## src/rtl/uart_rx_ctrl_pkg.sv

```systemverilog
// uart_rx_ctrl_pkg: capture FSM encoding, drop counter width and level-width helper
package uart_rx_ctrl_pkg;

    typedef enum logic {
        IDLE = 1'b0,
        ACK  = 1'b1
    } cap_state_e;

    localparam int DROP_COUNT_W = 8;

    function automatic int level_w(input int depth);
        return $clog2(depth) + 1;
    endfunction

endpackage

```

## src/rtl/uart_rx_fifo.sv

```systemverilog
// uart_rx_fifo: synchronous show-ahead FIFO; storage is not reset, only pointers and level
module uart_rx_fifo
    import uart_rx_ctrl_pkg::*;
#(
    parameter int WIDTH = 8,
    parameter int DEPTH = 4
) (
    input  logic                      clk,
    input  logic                      resetn,
    input  logic                      push_i,
    input  logic [WIDTH-1:0]          data_i,
    input  logic                      pop_i,
    output logic [WIDTH-1:0]          data_o,
    output logic                      full_o,
    output logic                      empty_o,
    output logic [level_w(DEPTH)-1:0] level_o
);

    localparam int AW = $clog2(DEPTH);
    localparam int LW = level_w(DEPTH);

    logic [WIDTH-1:0] mem_q [DEPTH];
    logic [AW-1:0]    wr_ptr_q, rd_ptr_q;
    logic [LW-1:0]    level_q;
    logic             push_ok, pop_ok;

    assign full_o  = level_q == LW'(DEPTH);
    assign empty_o = level_q == '0;
    assign level_o = level_q;
    assign data_o  = mem_q[rd_ptr_q];
    assign pop_ok  = pop_i && !empty_o;
    // a pop on a full FIFO frees the slot the push lands in
    assign push_ok = push_i && (!full_o || pop_ok);

    always_ff @(posedge clk) begin
        if (push_ok) mem_q[wr_ptr_q] <= data_i;
    end

    always_ff @(posedge clk) begin
        if (!resetn) begin
            wr_ptr_q <= '0;
            rd_ptr_q <= '0;
            level_q  <= '0;
        end else begin
            wr_ptr_q <= push_ok ? wr_ptr_q + AW'(1) : wr_ptr_q;
            rd_ptr_q <= pop_ok ? rd_ptr_q + AW'(1) : rd_ptr_q;
            level_q  <= level_q + LW'(push_ok) - LW'(pop_ok);
        end
    end

endmodule

```

## src/rtl/uart_rx_ctrl.sv

```systemverilog
// uart_rx_ctrl: acknowledges receiver bytes, buffers them, and drives RTS, overrun and IRQ
module uart_rx_ctrl
    import uart_rx_ctrl_pkg::*;
#(
    parameter int PAYLOAD_BITS  = 8,
    parameter int FIFO_DEPTH    = 4,
    parameter int RTS_THRESHOLD = FIFO_DEPTH - 1
) (
    input  logic                           clk,
    input  logic                           resetn,
    input  logic                           rx_valid,
    input  logic [PAYLOAD_BITS-1:0]        rx_data,
    input  logic                           rx_rts,
    output logic                           rx_read,
    output logic                           uart_rts,
    output logic [PAYLOAD_BITS-1:0]        data_out,
    output logic                           data_avail,
    input  logic                           data_pop,
    output logic [level_w(FIFO_DEPTH)-1:0] fifo_level,
    output logic                           overrun,
    output logic [DROP_COUNT_W-1:0]        drop_count,
    input  logic                           clr_overrun,
    input  logic                           irq_en,
    output logic                           irq
);

    localparam int LW = level_w(FIFO_DEPTH);

    cap_state_e              state_q;
    logic                    rx_read_q, uart_rts_q, irq_q, overrun_q, overrun_d;
    logic [DROP_COUNT_W-1:0] drop_count_q, drop_count_d, cnt_base;
    logic                    capture, full, empty, drop;

    assign capture = state_q == IDLE && rx_valid;
    assign drop    = capture && full && !data_pop;

    uart_rx_fifo #(
        .WIDTH(PAYLOAD_BITS),
        .DEPTH(FIFO_DEPTH)
    ) u_fifo (
        .clk    (clk),
        .resetn (resetn),
        .push_i (capture),
        .data_i (rx_data),
        .pop_i  (data_pop),
        .data_o (data_out),
        .full_o (full),
        .empty_o(empty),
        .level_o(fifo_level)
    );

    // a drop coinciding with a clear restarts the count at one
    always_comb begin
        cnt_base     = clr_overrun ? '0 : drop_count_q;
        drop_count_d = drop ? (cnt_base == '1 ? cnt_base : cnt_base + 1'b1) : cnt_base;
        overrun_d    = drop || (overrun_q && !clr_overrun);
    end

    always_ff @(posedge clk) begin
        if (!resetn) begin
            state_q   <= IDLE;
            rx_read_q <= 1'b0;
        end else begin
            state_q   <= capture ? ACK : IDLE;
            rx_read_q <= capture;
        end
    end

    always_ff @(posedge clk) begin
        if (!resetn) begin
            overrun_q    <= 1'b0;
            drop_count_q <= '0;
            uart_rts_q   <= 1'b1;
            irq_q        <= 1'b0;
        end else begin
            overrun_q    <= overrun_d;
            drop_count_q <= drop_count_d;
            uart_rts_q   <= rx_rts || fifo_level >= LW'(RTS_THRESHOLD);
            irq_q        <= irq_en && (!empty || overrun_q);
        end
    end

    assign rx_read    = rx_read_q;
    assign uart_rts   = uart_rts_q;
    assign data_avail = !empty;
    assign overrun    = overrun_q;
    assign drop_count = drop_count_q;
    assign irq        = irq_q;

endmodule

```

## config.mk

```make
export PLATFORM = ihp-sg13g2
export DESIGN_NAME = uart_rx_ctrl
export DESIGN_NICKNAME = d
export VERILOG_FILES = /design/src/rtl/uart_rx_ctrl_pkg.sv /design/src/rtl/uart_rx_fifo.sv /design/src/rtl/uart_rx_ctrl.sv
export SDC_FILE = /design/constraint.sdc
export NUM_CORES = 1
export LEC_CHECK = 0
export BUFFER_PORTS_ARGS = -buffer_cell sg13g2_buf_2
export CAP_MARGIN = 25
export CORE_MARGIN = 22
export CORE_UTILIZATION = 30
export CTS_CLUSTER_SIZE = 4
export DETAILED_ROUTE_END_ITERATION = 8
export HOLD_SLACK_MARGIN = 0.12
export PLACE_DENSITY_LB_ADDON = 0.15
export REMOVE_ABC_BUFFERS = 1
export SLEW_MARGIN = 40
export SYNTH_ARGS = -nofsm -noshare
export SYNTH_HDL_FRONTEND = slang
export SYNTH_SLANG_ARGS = --single-unit
```

## constraint.sdc

```tcl
create_clock -name clk -period 1.31 [get_ports clk]
set_input_delay 0 -clock clk [delete_from_list [all_inputs] [get_ports clk]]
set_output_delay 0 -clock clk [all_outputs]
set_load 0.01 [all_outputs]
```

# Word-level counts from Yosys, hierarchy flattened
# Memories as Yosys holds them, arrays and structs flattened. A register that Yosys moved wholly into a read port is not among the register bits.
# Cells that the tools add are included.
# W data, S select, Z words.
[totals]
ram_bits = 32
word_cells = 43
memories = 1
latchBits = 0
regBits = 20
mem_bits_ro = 0
[memory_table]
columns = ["memory", "depth", "word_bits", "read_ports", "rd_clocked_by_memory_dff", "wr", "line_no", "source"]
rows = [
  ["u_fifo.mem_q", 4, 8, 1, 1, 1, "uart_rx_fifo.sv:22", "logic [WIDTH-1:0] mem_q [DEPTH];"],
]
[op_classes]
reduce_logical = 16
mux = 8
add_sub_neg = 5
div = 0
shifts = 0
eq_ne = 2
bitwise = 1
multipliers = 0
order_cmp = 1
[op_table]
columns = ["operator", "n"]
rows = [
  ["$mux W8", 3],
  ["$add A8 B1 Y8 const B", 1],
  ["$eq A8 B8 Y1 const B", 1],
  ["$logic_and A1 B1 Y1", 7],
  ["$add A2 B1 Y2 const B", 2],
  ["$logic_not A1 Y1", 4],
  ["$logic_or A1 B1 Y1", 4],
  ["$mux W2", 2],
  ["$add A3 B1 Y3", 1],
  ["$eq A3 B3 Y1 const B", 1],
  ["$ge A3 B2 Y1 const B", 1],
  ["$logic_not A3 Y1", 1],
  ["$mux W1", 3],
  ["$sub A3 B1 Y3", 1],
  ["$not A1 Y1", 1],
]

# Depth between registers and ports, before layout
# Gate-level depths: netlist of run 1.
[logic_depth]
word_depth = 7
ltp_mapped = 6
ltp_nobuf = 4

# By module
# From an unflattened synthesis of run 1, not the netlist that was laid out.
[unflattened]
hier_cells = 206
hier_area_um2 = 4563.2
[modules_own_cells]
columns = ["mod", "n_inst", "seq_area_each_um2", "area_each_um2", "cells_each"]
rows = [
  ["uart_rx_fifo", 1, 2008.5, 3423.8, 134],
  ["uart_rx_ctrl", 1, 587.9, 1139.4, 72],
]

# Least setup slack after synthesis of run 1
# OpenSTA, ideal clock, no wires.
[synth_timing]
path_type = "reg2reg"
startpoint = "register u_fifo.level_q[0] (netlist: u_fifo.level_o[0])"
endpoint = "memory u_fifo.mem_q[3][0]"
stages_incl_launch_ff = 6
n_path_buf = 1
synth_period_minus_slack_ps = 1103
setup_slack_ps = 207
setup_ps = 122
t_arrival_ps = 981
path_cell_list = "dfrbpq_1 > buf_8 > or2_2 > nor3_2 > nor4_2 > mux2_1"
[synth_via]
elab_chain_cells = 7
elab_cells_between_ends = 9
cone_classes = "1 x eq/ne; 2 x mux; 6 x reduce/logical"
[synth_lines]
columns = ["item", "line_no", "source"]
rows = [
  ["from (decl)", "uart_rx_fifo.sv:24", "logic [LW-1:0] level_q;"],
  ["from (signal assigned)", "uart_rx_fifo.sv:47", "level_q <= level_q + LW'(push_ok) - LW'(pop_ok);"],
  ["$logic_not A3 Y1", "uart_rx_fifo.sv:28", "assign empty_o = level_q == '0;"],
  ["$logic_not A1 Y1", "uart_rx_fifo.sv:31", "assign pop_ok = pop_i && !empty_o;"],
  ["$logic_and A1 B1 Y1", "uart_rx_fifo.sv:31", ""],
  ["$logic_or A1 B1 Y1 (*)", "uart_rx_fifo.sv:33", "assign push_ok = push_i && (!full_o || pop_ok);"],
  ["$logic_and A1 B1 Y1 (*)", "uart_rx_fifo.sv:33", ""],
  ["$mux W1 (*)", "uart_rx_fifo.sv:36", "if (push_ok) mem_q[wr_ptr_q] <= data_i;"],
  ["$mux W1 (not written as such) (*)", "uart_rx_fifo.sv:36", ""],
  ["to (decl)", "uart_rx_fifo.sv:22", ""],
]
# Mark *: on every way between the ends. The rest lies on a longest branch, timed or not.

# Final worst setup path of run 1
[layout_timing]
startpoint = "register u_fifo.level_q[1] (netlist: u_fifo.level_o[1])"
endpoint = "register irq_q (netlist: irq)"
[layout_via]
elab_chain_cells = 4
[layout_lines]
columns = ["item", "line_no", "source"]
rows = [
  ["$logic_not A3 Y1", "uart_rx_fifo.sv:28", ""],
  ["$logic_not A1 Y1", "uart_rx_ctrl.sv:79", "irq_q <= irq_en && (!empty || overrun_q);"],
  ["$logic_or A1 B1 Y1", "uart_rx_ctrl.sv:79", ""],
  ["$logic_and A1 B1 Y1", "uart_rx_ctrl.sv:79", ""],
  ["to (signal assigned)", "uart_rx_ctrl.sv:79", ""],
  ["to (decl)", "uart_rx_ctrl.sv:30", "logic rx_read_q, uart_rts_q, irq_q, overrun_q, overrun_d;"],
]
# No other way between the ends.
# A chain may end at the register's enable or synchronous reset.

==> impl_metrics.prom, run 1 <==
# TYPE chip_impl_metric gauge
chip_impl_info{name="outcome",value="finished, final reports clean"} 1
chip_impl_metric{name="dr_iter_0_viols",unit=""} 83
chip_impl_metric{name="timing.final.setup_violations",unit=""} 0
chip_impl_info{name="tritoncts_clock_tree",value="done"} 1
chip_impl_metric{name="timing_hold_violations_final",unit=""} 0
chip_impl_metric{name="final.period_utilization",unit="%"} 92.41
chip_impl_metric{name="gp_congestion",unit=""} 0.5153
chip_impl_metric{name="fillers",unit=""} 942
chip_impl_metric{name="cts-htree-levels",unit=""} 3
chip_impl_metric{name="drv.max_cap_violation_count",unit=""} 0
chip_impl_metric{name="grt_usage",unit="%"} 4.160
chip_impl_metric{name="multi_input_area",unit="mm^2"} 0.001874
chip_impl_metric{name="antenna_left",unit=""} 0
chip_impl_metric{name="starting_density",unit="%"} 31.11
chip_impl_info{name="startpoint_class_of_the_critical_path",value="register"} 1
chip_impl_metric{name="grt_antenna_before_repair",unit=""} 0
chip_impl_info{name="cts.root.buffer_cell",value="sg13g2_buf_4"} 1
chip_impl_metric{name="via_count_of_the_first_global_routing_pass",unit=""} 2018
chip_impl_info{name="critPathKind",value="register to register"} 1
chip_impl_metric{name="proportion_of_synthesized_chip_area_in_sequential_cells",unit="%"} 55.51
chip_impl_metric{name="total_power",unit="mW"} 3.726
chip_impl_metric{name="placedCellCount",unit=""} 307
chip_impl_metric{name="die_width",unit="um"} 168.9
chip_impl_metric{name="register_bit_total_from_synthesis",unit=""} 53
chip_impl_metric{name="die_height",unit="um"} 168.9
chip_impl_metric{name="data_arrival_time_at_the_worst_slack_endpoint",unit="ns"} 1.32
chip_impl_metric{name="final.setup.tns",unit="ns"} 0
chip_impl_metric{name="power_per_cell_area",unit="mW/mm^2"} 646.8
chip_impl_info{name="endpoint_kind",value="register"} 1
chip_impl_metric{name="slew_headroom",unit="%"} 87.69
chip_impl_metric{name="layoutNonFillerInstCount",unit=""} 334
chip_impl_metric{name="post-dp-hpwl",unit="um"} 6104
chip_impl_metric{name="drv_fanout",unit=""} 0
chip_impl_info{name="hp-class",value="input pin to register"} 1
chip_impl_info{name="synth-main-ff-cell",value="sg13g2_dfrbpq_1"} 1
chip_impl_info{name="synth_area_leader_cell",value="sg13g2_dfrbpq_1"} 1
chip_impl_metric{name="synth_cell_type_count",unit=""} 33
chip_impl_metric{name="per_instance_average_area_after_synthesis",unit="um^2"} 21.96
chip_impl_metric{name="core",unit="mm^2"} 0.01504
chip_impl_metric{name="design.portCount",unit=""} 39
chip_impl_metric{name="die-area",unit="mm^2"} 0.02852
chip_impl_metric{name="floorplan.tapcells",unit=""} 0
chip_impl_metric{name="worst_hold_slack",unit="ns"} 0.1722
chip_impl_metric{name="post_synth_instance_area",unit="mm^2"} 0.004678
chip_impl_metric{name="total_number_of_vias",unit=""} 1844
chip_impl_metric{name="leakage",unit="nW"} 606.0
chip_impl_metric{name="drive_gt1_share",unit="%"} 17.37
chip_impl_metric{name="fin_util",unit="%"} 38.31
chip_impl_metric{name="areaGrowthSynthToFinish",unit="%"} 23.16
chip_impl_metric{name="finalWorstPathRequiredPeriod",unit="ns"} 1.211
chip_impl_metric{name="worst_ep_required_time",unit="ns"} 1.42
chip_impl_metric{name="slew_violations",unit=""} 0
chip_impl_metric{name="grt_max_degree",unit=""} 9
chip_impl_metric{name="cts_made_buffers",unit=""} 9
chip_impl_metric{name="cts_num_sinks",unit=""} 53
chip_impl_info{name="synth.area.top_cells",value="sg13g2_dfrbpq_1, sg13g2_mux2_1, sg13g2_mux4_1, sg13g2_nor2_1, sg13g2_a21oi_1"} 1
chip_impl_metric{name="crit_path_max_fo",unit=""} 5
chip_impl_info{name="rsz_0062_raised_after_global_routing",value="no"} 1
chip_impl_metric{name="route.detailed.drc",unit=""} 0
chip_impl_metric{name="number_of_detailed_routing_iterations_run_before_antenna_repair",unit=""} 4
chip_impl_metric{name="synthesis.instances",unit=""} 213
chip_impl_metric{name="max-vdd-ir-drop",unit="mV"} 6.300
chip_impl_metric{name="insertedDiodeCount",unit=""} 0
chip_impl_metric{name="ctsLongestPathBuffers",unit=""} 2
chip_impl_metric{name="viasPerCell",unit=""} 5.521
chip_impl_metric{name="clock-skew-final",unit="ns"} 0.006068
chip_impl_metric{name="fmax",unit="MHz"} 826.0
chip_impl_metric{name="numPortBuffers",unit=""} 38
chip_impl_info{name="most-common-layout-cells",value="sg13g2_dfrbpq_1, sg13g2_tiehi, sg13g2_buf_2"} 1
chip_impl_metric{name="global_route_wire_length_before_repair",unit="um"} 13130
chip_impl_metric{name="count_of_standard_cell_rows",unit=""} 32
chip_impl_metric{name="synth-warning-count",unit=""} 1
chip_impl_metric{name="final_nets",unit=""} 348
chip_impl_metric{name="clk_transition_reported_paths",unit="ns"} 0.05
chip_impl_metric{name="drt-total-wl",unit="um"} 8128
chip_impl_metric{name="timing_worst_slew_pin_value",unit="ns"} 0.3086
chip_impl_metric{name="synth_largest_type_area_fraction",unit="%"} 55.51
chip_impl_metric{name="globalRoute.totalOverflow",unit=""} 0
chip_impl_metric{name="sequential_cell_area",unit="mm^2"} 0.002596
chip_impl_metric{name="worstSkewPairLatency",unit="ns"} 0.23
chip_impl_metric{name="routed_wirelength_normalized_by_instance_count",unit="um"} 24.34
state kept, by name, summed over array words and instances (netlist names), named ones only:
register and count:
irq 1, overrun 1, drop_count 8, u_fifo.wr_ptr_q 2, uart_rts 1, state_q 1, u_fifo.mem_q 32, u_fifo.rd_ptr_q 2
u_fifo.level_o 3
worst max-delay path: stages (launching register included):
cell and delay [ns]:
sg13g2_dfrbpq_1 0.23, sg13g2_buf_1 0.13, sg13g2_or3_2 0.15, sg13g2_nor2_1 0.04
sg13g2_nor3_1 0.13, sg13g2_dlygate4sd3_1 0.41
cells in the mapped netlist, types with 3 or more instances:
| cell | count |
|---|---|
| sg13g2_dfrbpq_1 | 53 |
| sg13g2_mux2_1 | 33 |
| sg13g2_nor2_1 | 14 |
| sg13g2_a21oi_1 | 10 |
| sg13g2_nand3_1 | 10 |
| sg13g2_nor3_1 | 10 |
| sg13g2_inv_1 | 9 |
| sg13g2_mux4_1 | 8 |
| sg13g2_nand2_1 | 8 |
| sg13g2_nand4_1 | 8 |
| sg13g2_buf_4 | 5 |
| sg13g2_nor4_1 | 5 |
| sg13g2_nor2b_1 | 4 |
| sg13g2_o21ai_1 | 4 |
| sg13g2_a21o_1 | 3 |
| sg13g2_buf_1 | 3 |
| sg13g2_nand2b_1 | 3 |
where the power goes:
group	total, mW	internal, mW	switching (mW)
registers	2.66	2.56	0.0948
logic	0.467	0.297	0.171
clock network	0.602	0.261	0.341
total	3.73	3.12	0.607
logic make-up after synthesis:
group | synth area share [%]
other cells | 0.1552
mux | 19.32
buf+inv | 4.267
compound gates | 3.762
xor+xnor | 0.9310
simple gates | 16.06
flops | 55.51
cell type report:
type	count	area share, %
Sequential cell	53	45.07
Multi-Input combinational cell	139	32.54
Timing Repair Buffer	68	12.31
Tie cell	53	6.677
Clock buffer	9	2.268
Inverter	9	0.8504
Clock inverter	3	0.2835
final timing paths:
| path | from | to | slack, ns | cells after the start |
|---|---|---|---|---|
| setup / recovery | u_fifo.level_o[1] | irq | 0.1 | 5 |
| hold / removal | rx_valid | state_q | 0.17 | 4 |
| setup reg to reg | u_fifo.level_o[1] | irq | 0.1 | 5 |
| hold reg to reg | u_fifo.mem_q[3][3] | u_fifo.mem_q[3][3] | 0.32 | 1 |
through the flow:
step / instance area [um^2] / setup slack [ns]
detailed placement: 5367 / 0.1936
global route: 5761 / 0.03042
global placement: 5367 / 0.2039
floorplan: 4904 / 0.09709
CTS: 5759 / 0.05308
finish: 5761 / 0.09941
layer usage:
metal / track usage, % / wire [um]
Metal2: 9.909 / 4279
Metal4: 0 / 45
Metal3: 7.031 / 3803
Metal5: 0 / 0
what timing repair did:
item,CTS,global route
gates resized for setup,0,1
hold endpoints to repair,43,0
setup buffers,0,0
setup endpoints to repair,0,1
hold buffers,15,0
Power figures use the tool's default switching activity.
==> inputs of run 2 (changes only) <==
SETUP_SLACK_MARGIN = 0.15   (was unset)
==> run 2 against run 1 <==
  * Utilization increased by 0.30 points
  * Wire length increased by 0.63%
  * Die area unchanged
  * Setup slack improved by 0.13 ns
  * Cell area increased by 0.79%
  * Cell count unchanged
  * Total power increased by 0.26%
  * Sequential power about the same
  * Via count decreased by 0.54%
  * Largest cell class unchanged
==> impl_metrics.prom, run 2 (synthesized netlist as in run 1, its figures left out) <==
# TYPE chip_impl_metric gauge
chip_impl_metric{name="comb_power_share",unit="%"} 12.7
chip_impl_metric{name="die-area",unit="mm^2"} 0.02852
chip_impl_metric{name="final.setup.tns",unit="ns"} 0
chip_impl_metric{name="starting_density",unit="%"} 31.11
chip_impl_metric{name="total_number_of_vias",unit=""} 1834
chip_impl_metric{name="ctsLongestPathBuffers",unit=""} 2
chip_impl_metric{name="fmax",unit="MHz"} 922.0
chip_impl_metric{name="grt_antenna_before_repair",unit=""} 0
chip_impl_metric{name="fin_ws",unit="ns"} 0.2254
chip_impl_metric{name="clock-skew-final",unit="ns"} 0.006299
chip_impl_info{name="endpoint_kind",value="register"} 1
chip_impl_metric{name="viasPerCell",unit=""} 5.491
chip_impl_metric{name="count_of_standard_cell_rows",unit=""} 32
chip_impl_metric{name="timing_hold_violations_final",unit=""} 0
chip_impl_metric{name="net_switching",unit="mW"} 0.6114
chip_impl_metric{name="core",unit="mm^2"} 0.01504
chip_impl_metric{name="final.period_utilization",unit="%"} 82.80
chip_impl_metric{name="data_arrival_time_at_the_worst_slack_endpoint",unit="ns"} 1.20
chip_impl_metric{name="via_count_of_the_first_global_routing_pass",unit=""} 2012
chip_impl_metric{name="detailedPlace.worstSlack",unit="ns"} 0.1936
chip_impl_metric{name="drt-total-wl",unit="um"} 8179
chip_impl_metric{name="globalRoute.totalOverflow",unit=""} 0
chip_impl_metric{name="max-vdd-ir-drop",unit="mV"} 7.052
chip_impl_metric{name="post-dp-hpwl",unit="um"} 6104
chip_impl_metric{name="power.internal",unit="mW"} 3.124
chip_impl_metric{name="largest_register_ff_count",unit=""} 32
chip_impl_metric{name="power_per_cell_area",unit="mW/mm^2"} 643.4
chip_impl_metric{name="final_nets",unit=""} 348
chip_impl_info{name="rsz_0062_raised_after_global_routing",value="no"} 1
chip_impl_info{name="cts.root.buffer_cell",value="sg13g2_buf_4"} 1
chip_impl_metric{name="ff2ff_path_depth",unit=""} 5
chip_impl_metric{name="areaGrowthSynthToFinish",unit="%"} 24.13
chip_impl_metric{name="cts_made_buffers",unit=""} 9
chip_impl_metric{name="cts-htree-levels",unit=""} 3
chip_impl_metric{name="drive_gt1_share",unit="%"} 18.56
chip_impl_info{name="tritoncts_clock_tree",value="done"} 1
chip_impl_metric{name="die_width",unit="um"} 168.9
chip_impl_metric{name="numPortBuffers",unit=""} 38
chip_impl_metric{name="gp_congestion",unit=""} 0.5153
chip_impl_metric{name="grt_max_degree",unit=""} 9
chip_impl_metric{name="worstSkewPairLatency",unit="ns"} 0.23
chip_impl_metric{name="finalWorstPathRequiredPeriod",unit="ns"} 1.085
chip_impl_metric{name="share_of_power_burned_in_the_clock_network",unit="%"} 16.2
chip_impl_metric{name="placement.cell_area",unit="mm^2"} 0.005367
chip_impl_metric{name="drv_fanout",unit=""} 0
chip_impl_metric{name="postCtsSetupRepairBufs",unit=""} 0
chip_impl_metric{name="holdPathStages",unit=""} 4
chip_impl_info{name="startpoint_class_of_the_critical_path",value="input pin"} 1
chip_impl_metric{name="insertedDiodeCount",unit=""} 0
chip_impl_metric{name="global_route_wire_length_before_repair",unit="um"} 13120
chip_impl_metric{name="clk_transition_reported_paths",unit="ns"} 0.05
chip_impl_metric{name="grt_usage",unit="%"} 4.163
chip_impl_metric{name="drv.max_cap_violation_count",unit=""} 0
chip_impl_metric{name="timing.final.setup_violations",unit=""} 0
chip_impl_info{name="hp-class",value="input pin to register"} 1
chip_impl_metric{name="route.detailed.drc",unit=""} 0
chip_impl_metric{name="slew_headroom",unit="%"} 87.12
chip_impl_metric{name="leakage",unit="nW"} 604.1
chip_impl_metric{name="routed_wirelength_normalized_by_instance_count",unit="um"} 24.49
chip_impl_metric{name="worst_ep_required_time",unit="ns"} 1.43
chip_impl_metric{name="switching_share",unit="%"} 16.37
chip_impl_metric{name="crit_path_max_fo",unit=""} 8
chip_impl_metric{name="die_height",unit="um"} 168.9
chip_impl_metric{name="cts_num_sinks",unit=""} 53
chip_impl_metric{name="seqPwrFrac",unit="%"} 71.1
chip_impl_metric{name="timing_worst_slew_pin_value",unit="ns"} 0.3228
chip_impl_info{name="largest_register",value="u_fifo.mem_q"} 1
chip_impl_info{name="critPathKind",value="input pin to register"} 1
chip_impl_metric{name="number_of_detailed_routing_iterations_run_before_antenna_repair",unit=""} 4
chip_impl_metric{name="design.portCount",unit=""} 39
chip_impl_info{name="outcome",value="finished, final reports clean"} 1
chip_impl_metric{name="post_route_cell_area",unit="mm^2"} 0.005806
chip_impl_info{name="most-common-layout-cells",value="sg13g2_dfrbpq_1, sg13g2_tiehi, sg13g2_buf_2"} 1
chip_impl_metric{name="antenna_left",unit=""} 0
chip_impl_metric{name="floorplan.tapcells",unit=""} 0
chip_impl_metric{name="dr_iter_0_viols",unit=""} 90
chip_impl_metric{name="slew_violations",unit=""} 0
run 2: cell type report:
| class | count | area (um^2) |
|---|---|---|
| multi-input combinational | 139 | 1898 |
| tie | 53 | 384.7 |
| timing repair buffer | 68 | 731.2 |
| inverter | 9 | 48.99 |
| clock inverter | 3 | 16.33 |
| fill | 940 | 9232 |
| sequential | 53 | 2596 |
| clock buffer | 9 | 130.6 |
run 2: per-stage QoR:
stage / total power [mW] / utilization [%] / cells / hold slack, ns
6_report: 3.736 / 38.61 / 334 / 0.3171
5_1_grt: 3.898 / 38.61 / 334 / 0.3056
4_1_cts: 3.782 / 38.19 / 333 / 0.1695
3_5_place_dp: 3.140 / 35.69 / 307 / 0.1794
3_3_place_gp: 3.135 / 35.69 / 307 / 0.1777
2_1_floorplan: 2.972 / - / 254 / 0.08069
run 2: metal layers:
layer	wire, um	up-vias	global-route usage, %
Metal1	-	1018	-
Metal2	4349	814	9.909
Metal3	3827	2	7.043
Metal4	2	0	0
Metal5	0	-	0
run 2: timing repair:
action,CTS,global route
endpoints found under the hold margin,43,1
hold buffers,14,1
setup endpoints to repair,0,40
resized for setup,0,9
run 2: worst paths after layout:
kind	from	to	slack, ns
hold / removal	irq_en	irq	0.32
setup reg to reg	u_fifo.level_o[0]	u_fifo.mem_q[3][4]	0.24
hold reg to reg	u_fifo.mem_q[3][5]	u_fifo.mem_q[3][5]	0.32
setup / recovery	data_pop	u_fifo.mem_q[3][4]	0.23
run 2: worst max-delay path, stage by stage:
cell,delay (ns)
sg13g2_dlygate4sd3_1,0.35
sg13g2_buf_2,0.10
sg13g2_buf_1,0.17
sg13g2_nor3_2,0.10
sg13g2_nor4_2,0.09
sg13g2_buf_2,0.20
sg13g2_mux2_1,0.19
run 2: power groups by stage:
stage	Clock [mW]	Combinational (mW)	Sequential (mW)
floorplan	0	0.307	2.67
global route	0.696	0.521	2.68
detailed placement	0	0.445	2.70
finish	0.604	0.474	2.66
global placement	0	0.439	2.70
CTS	0.644	0.475	2.66
==> inputs of run 3 (changes only) <==
clock period = 0.87 ns   (was 1.31 ns; I/O delays follow)
==> run 3 against run 2 <==
  * The run now ends with negative setup slack unresolved
  * Critical path type is now register to register
  * Total power rose by 53%
  * Clock power up 53%
  * Die area unchanged
  * Clock skew up 0.0035 ns
  * Global-route usage is 0.056 points higher
  * Highest routed layer unchanged
  * Sequential share of layout area is 3.9 points lower
  * Sequential cell count unchanged
  * Sequential power grew 50%
  * Worst hold slack lost 0.21 ns
  * Register-to-register slack lost 0.34 ns
==> impl_metrics.prom, run 3 (synthesized netlist as in run 1, its figures left out) <==
# TYPE chip_impl_metric gauge
chip_impl_metric{name="final.setup.tns",unit="ns"} -2.093
chip_impl_metric{name="metal3WireLength",unit="um"} 3995
chip_impl_metric{name="design.portCount",unit=""} 39
chip_impl_metric{name="total_power",unit="mW"} 5.722
chip_impl_metric{name="global_route_wire_length_before_repair",unit="um"} 13440
chip_impl_metric{name="ctsLongestPathBuffers",unit=""} 2
chip_impl_metric{name="cts-htree-levels",unit=""} 3
chip_impl_metric{name="data_arrival_time_at_the_worst_slack_endpoint",unit="ns"} 1.07
chip_impl_metric{name="dr_iter_0_viols",unit=""} 78
chip_impl_metric{name="gp_congestion",unit=""} 0.5108
chip_impl_metric{name="fmax",unit="MHz"} 1032
chip_impl_metric{name="drive_gt1_share",unit="%"} 26.54
chip_impl_metric{name="starting_density",unit="%"} 31.11
chip_impl_info{name="largest_register",value="u_fifo.mem_q"} 1
chip_impl_metric{name="route.detailed.drc",unit=""} 0
chip_impl_metric{name="areaGrowthSynthToFinish",unit="%"} 36.62
chip_impl_metric{name="viasPerCell",unit=""} 5.236
chip_impl_metric{name="routedLengthmetal2",unit="um"} 4787
chip_impl_metric{name="clock-skew-final",unit="ns"} 0.009778
chip_impl_metric{name="grt_max_degree",unit=""} 9
chip_impl_metric{name="die_width",unit="um"} 168.9
chip_impl_metric{name="post-dp-hpwl",unit="um"} 6311
chip_impl_metric{name="via_count_of_the_first_global_routing_pass",unit=""} 2098
chip_impl_metric{name="antenna_left",unit=""} 0
chip_impl_info{name="tritoncts_clock_tree",value="done"} 1
chip_impl_info{name="cts.root.buffer_cell",value="sg13g2_buf_4"} 1
chip_impl_info{name="rsz_0062_raised_after_global_routing",value="yes"} 1
chip_impl_metric{name="drv.max_cap_violation_count",unit=""} 0
chip_impl_metric{name="slew_violations",unit=""} 0
chip_impl_metric{name="metal4RoutedLength",unit="um"} 15
chip_impl_metric{name="fillers",unit=""} 928
chip_impl_metric{name="layoutNonFillerInstCount",unit=""} 373
chip_impl_metric{name="worst_hold_slack",unit="ns"} 0.1081
chip_impl_metric{name="finalWorstPathRequiredPeriod",unit="ns"} 0.9687
chip_impl_metric{name="cts_made_buffers",unit=""} 9
chip_impl_metric{name="final.period_utilization",unit="%"} 111.3
chip_impl_info{name="outcome",value="finished with violations"} 1
chip_impl_metric{name="clk_transition_reported_paths",unit="ns"} 0.06
chip_impl_metric{name="fin_ws",unit="ns"} -0.09869
chip_impl_metric{name="post_route_cell_area",unit="mm^2"} 0.006390
chip_impl_info{name="endpoint_kind",value="register"} 1
chip_impl_metric{name="timing.final.setup_violations",unit=""} 47
chip_impl_metric{name="power_per_cell_area",unit="mW/mm^2"} 895.4
chip_impl_metric{name="count_of_standard_cell_rows",unit=""} 32
chip_impl_metric{name="floorplan.tapcells",unit=""} 0
chip_impl_metric{name="crit_path_max_fo",unit=""} 8
chip_impl_info{name="critPathKind",value="register to register"} 1
chip_impl_info{name="startpoint_class_of_the_critical_path",value="register"} 1
chip_impl_metric{name="routed_wirelength_normalized_by_instance_count",unit="um"} 23.59
chip_impl_metric{name="fin_util",unit="%"} 42.50
chip_impl_info{name="hp-class",value="input pin to register"} 1
chip_impl_info{name="most-common-layout-cells",value="sg13g2_tiehi, sg13g2_buf_2, sg13g2_dfrbpq_1"} 1
chip_impl_info{name="mostFrequentLayoutCell",value="sg13g2_tiehi"} 1
chip_impl_metric{name="grt_antenna_before_repair",unit=""} 0
chip_impl_metric{name="worstSkewPairLatency",unit="ns"} 0.24
chip_impl_metric{name="total_number_of_vias",unit=""} 1953
chip_impl_metric{name="leakage",unit="nW"} 573.9
chip_impl_metric{name="cts_num_sinks",unit=""} 53
chip_impl_metric{name="numPortBuffers",unit=""} 38
chip_impl_metric{name="max-vdd-ir-drop",unit="mV"} 17.99
chip_impl_metric{name="largest_register_ff_count",unit=""} 32
chip_impl_metric{name="die-area",unit="mm^2"} 0.02852
chip_impl_metric{name="timing_worst_slew_pin_value",unit="ns"} 0.1517
chip_impl_metric{name="insertedDiodeCount",unit=""} 0
chip_impl_metric{name="slew_headroom",unit="%"} 93.95
chip_impl_metric{name="die_height",unit="um"} 168.9
chip_impl_metric{name="core",unit="mm^2"} 0.01504
chip_impl_metric{name="drv_fanout",unit=""} 0
chip_impl_metric{name="globalRoute.totalOverflow",unit=""} 0
chip_impl_info{name="violations",value="negative setup slack"} 1
chip_impl_metric{name="placement.cell_area",unit="mm^2"} 0.005737
chip_impl_metric{name="final_nets",unit=""} 387
chip_impl_metric{name="detailedPlace.worstSlack",unit="ns"} -0.08616
chip_impl_metric{name="grt_usage",unit="%"} 4.219
chip_impl_metric{name="timing_hold_violations_final",unit=""} 0
chip_impl_metric{name="placedCellCount",unit=""} 341
chip_impl_metric{name="drt-total-wl",unit="um"} 8798
chip_impl_metric{name="number_of_detailed_routing_iterations_run_before_antenna_repair",unit=""} 4
chip_impl_metric{name="worst_ep_required_time",unit="ns"} 0.98
run 3: critical path, cell delays in order, from the launching register on:
cell and delay [ns]:
sg13g2_dfrbpq_2 0.21, sg13g2_or2_2 0.16, sg13g2_nor4_2 0.18, sg13g2_buf_8 0.13, sg13g2_nand4_1 0.09, sg13g2_a21oi_1 0.08
run 3: repair_timing:
action,in CTS,in global routing
pin swaps,15,8
setup buffers,2,1
setup endpoints to repair,63,65
gates resized for setup,24,16
hold buffers,11,7
endpoints found under the hold margin,43,11
run 3: path summary, 6_finish.rpt:
kind / slack [ns] / cells past startpoint / endpoint / from
max reg2reg: -0.1 / 5 / drop_count[7] / u_fifo.level_o[1]
min: 0.11 / 5 / drop_count[2] / data_pop
max: -0.1 / 5 / drop_count[7] / u_fifo.level_o[1]
min reg2reg: 0.32 / 1 / u_fifo.mem_q[2][6] / u_fifo.mem_q[2][6]
run 3: report_power, final:
| part | switching (mW) | internal (mW) | total, mW |
|---|---|---|---|
| clock | 0.533 | 0.393 | 0.926 |
| combinational | 0.281 | 0.511 | 0.792 |
| sequential | 0.143 | 3.86 | 4.00 |
| total | 0.957 | 4.76 | 5.72 |
run 3: area by class of cell:
| cell class | instances | area [um^2] | area share (%) |
|---|---|---|---|
| flip-flops and latches | 53 | 2609 | 40.83 |
| multi-input cells | 139 | 1965 | 30.75 |
| repair buffers | 107 | 1232 | 19.28 |
| tie cells | 53 | 384.7 | 6.019 |
| clock buffers | 9 | 130.6 | 2.044 |
| inverters | 9 | 52.62 | 0.8234 |
| clock inverters | 3 | 16.33 | 0.2555 |
run 3: layer usage:
| layer | global-route usage, % | share of wire, % |
|---|---|---|
| Metal2 | 10.02 | 54 |
| Metal3 | 7.153 | 45 |
| Metal4 | 0 | 0.17 |
| Metal5 | 0 | 0 |
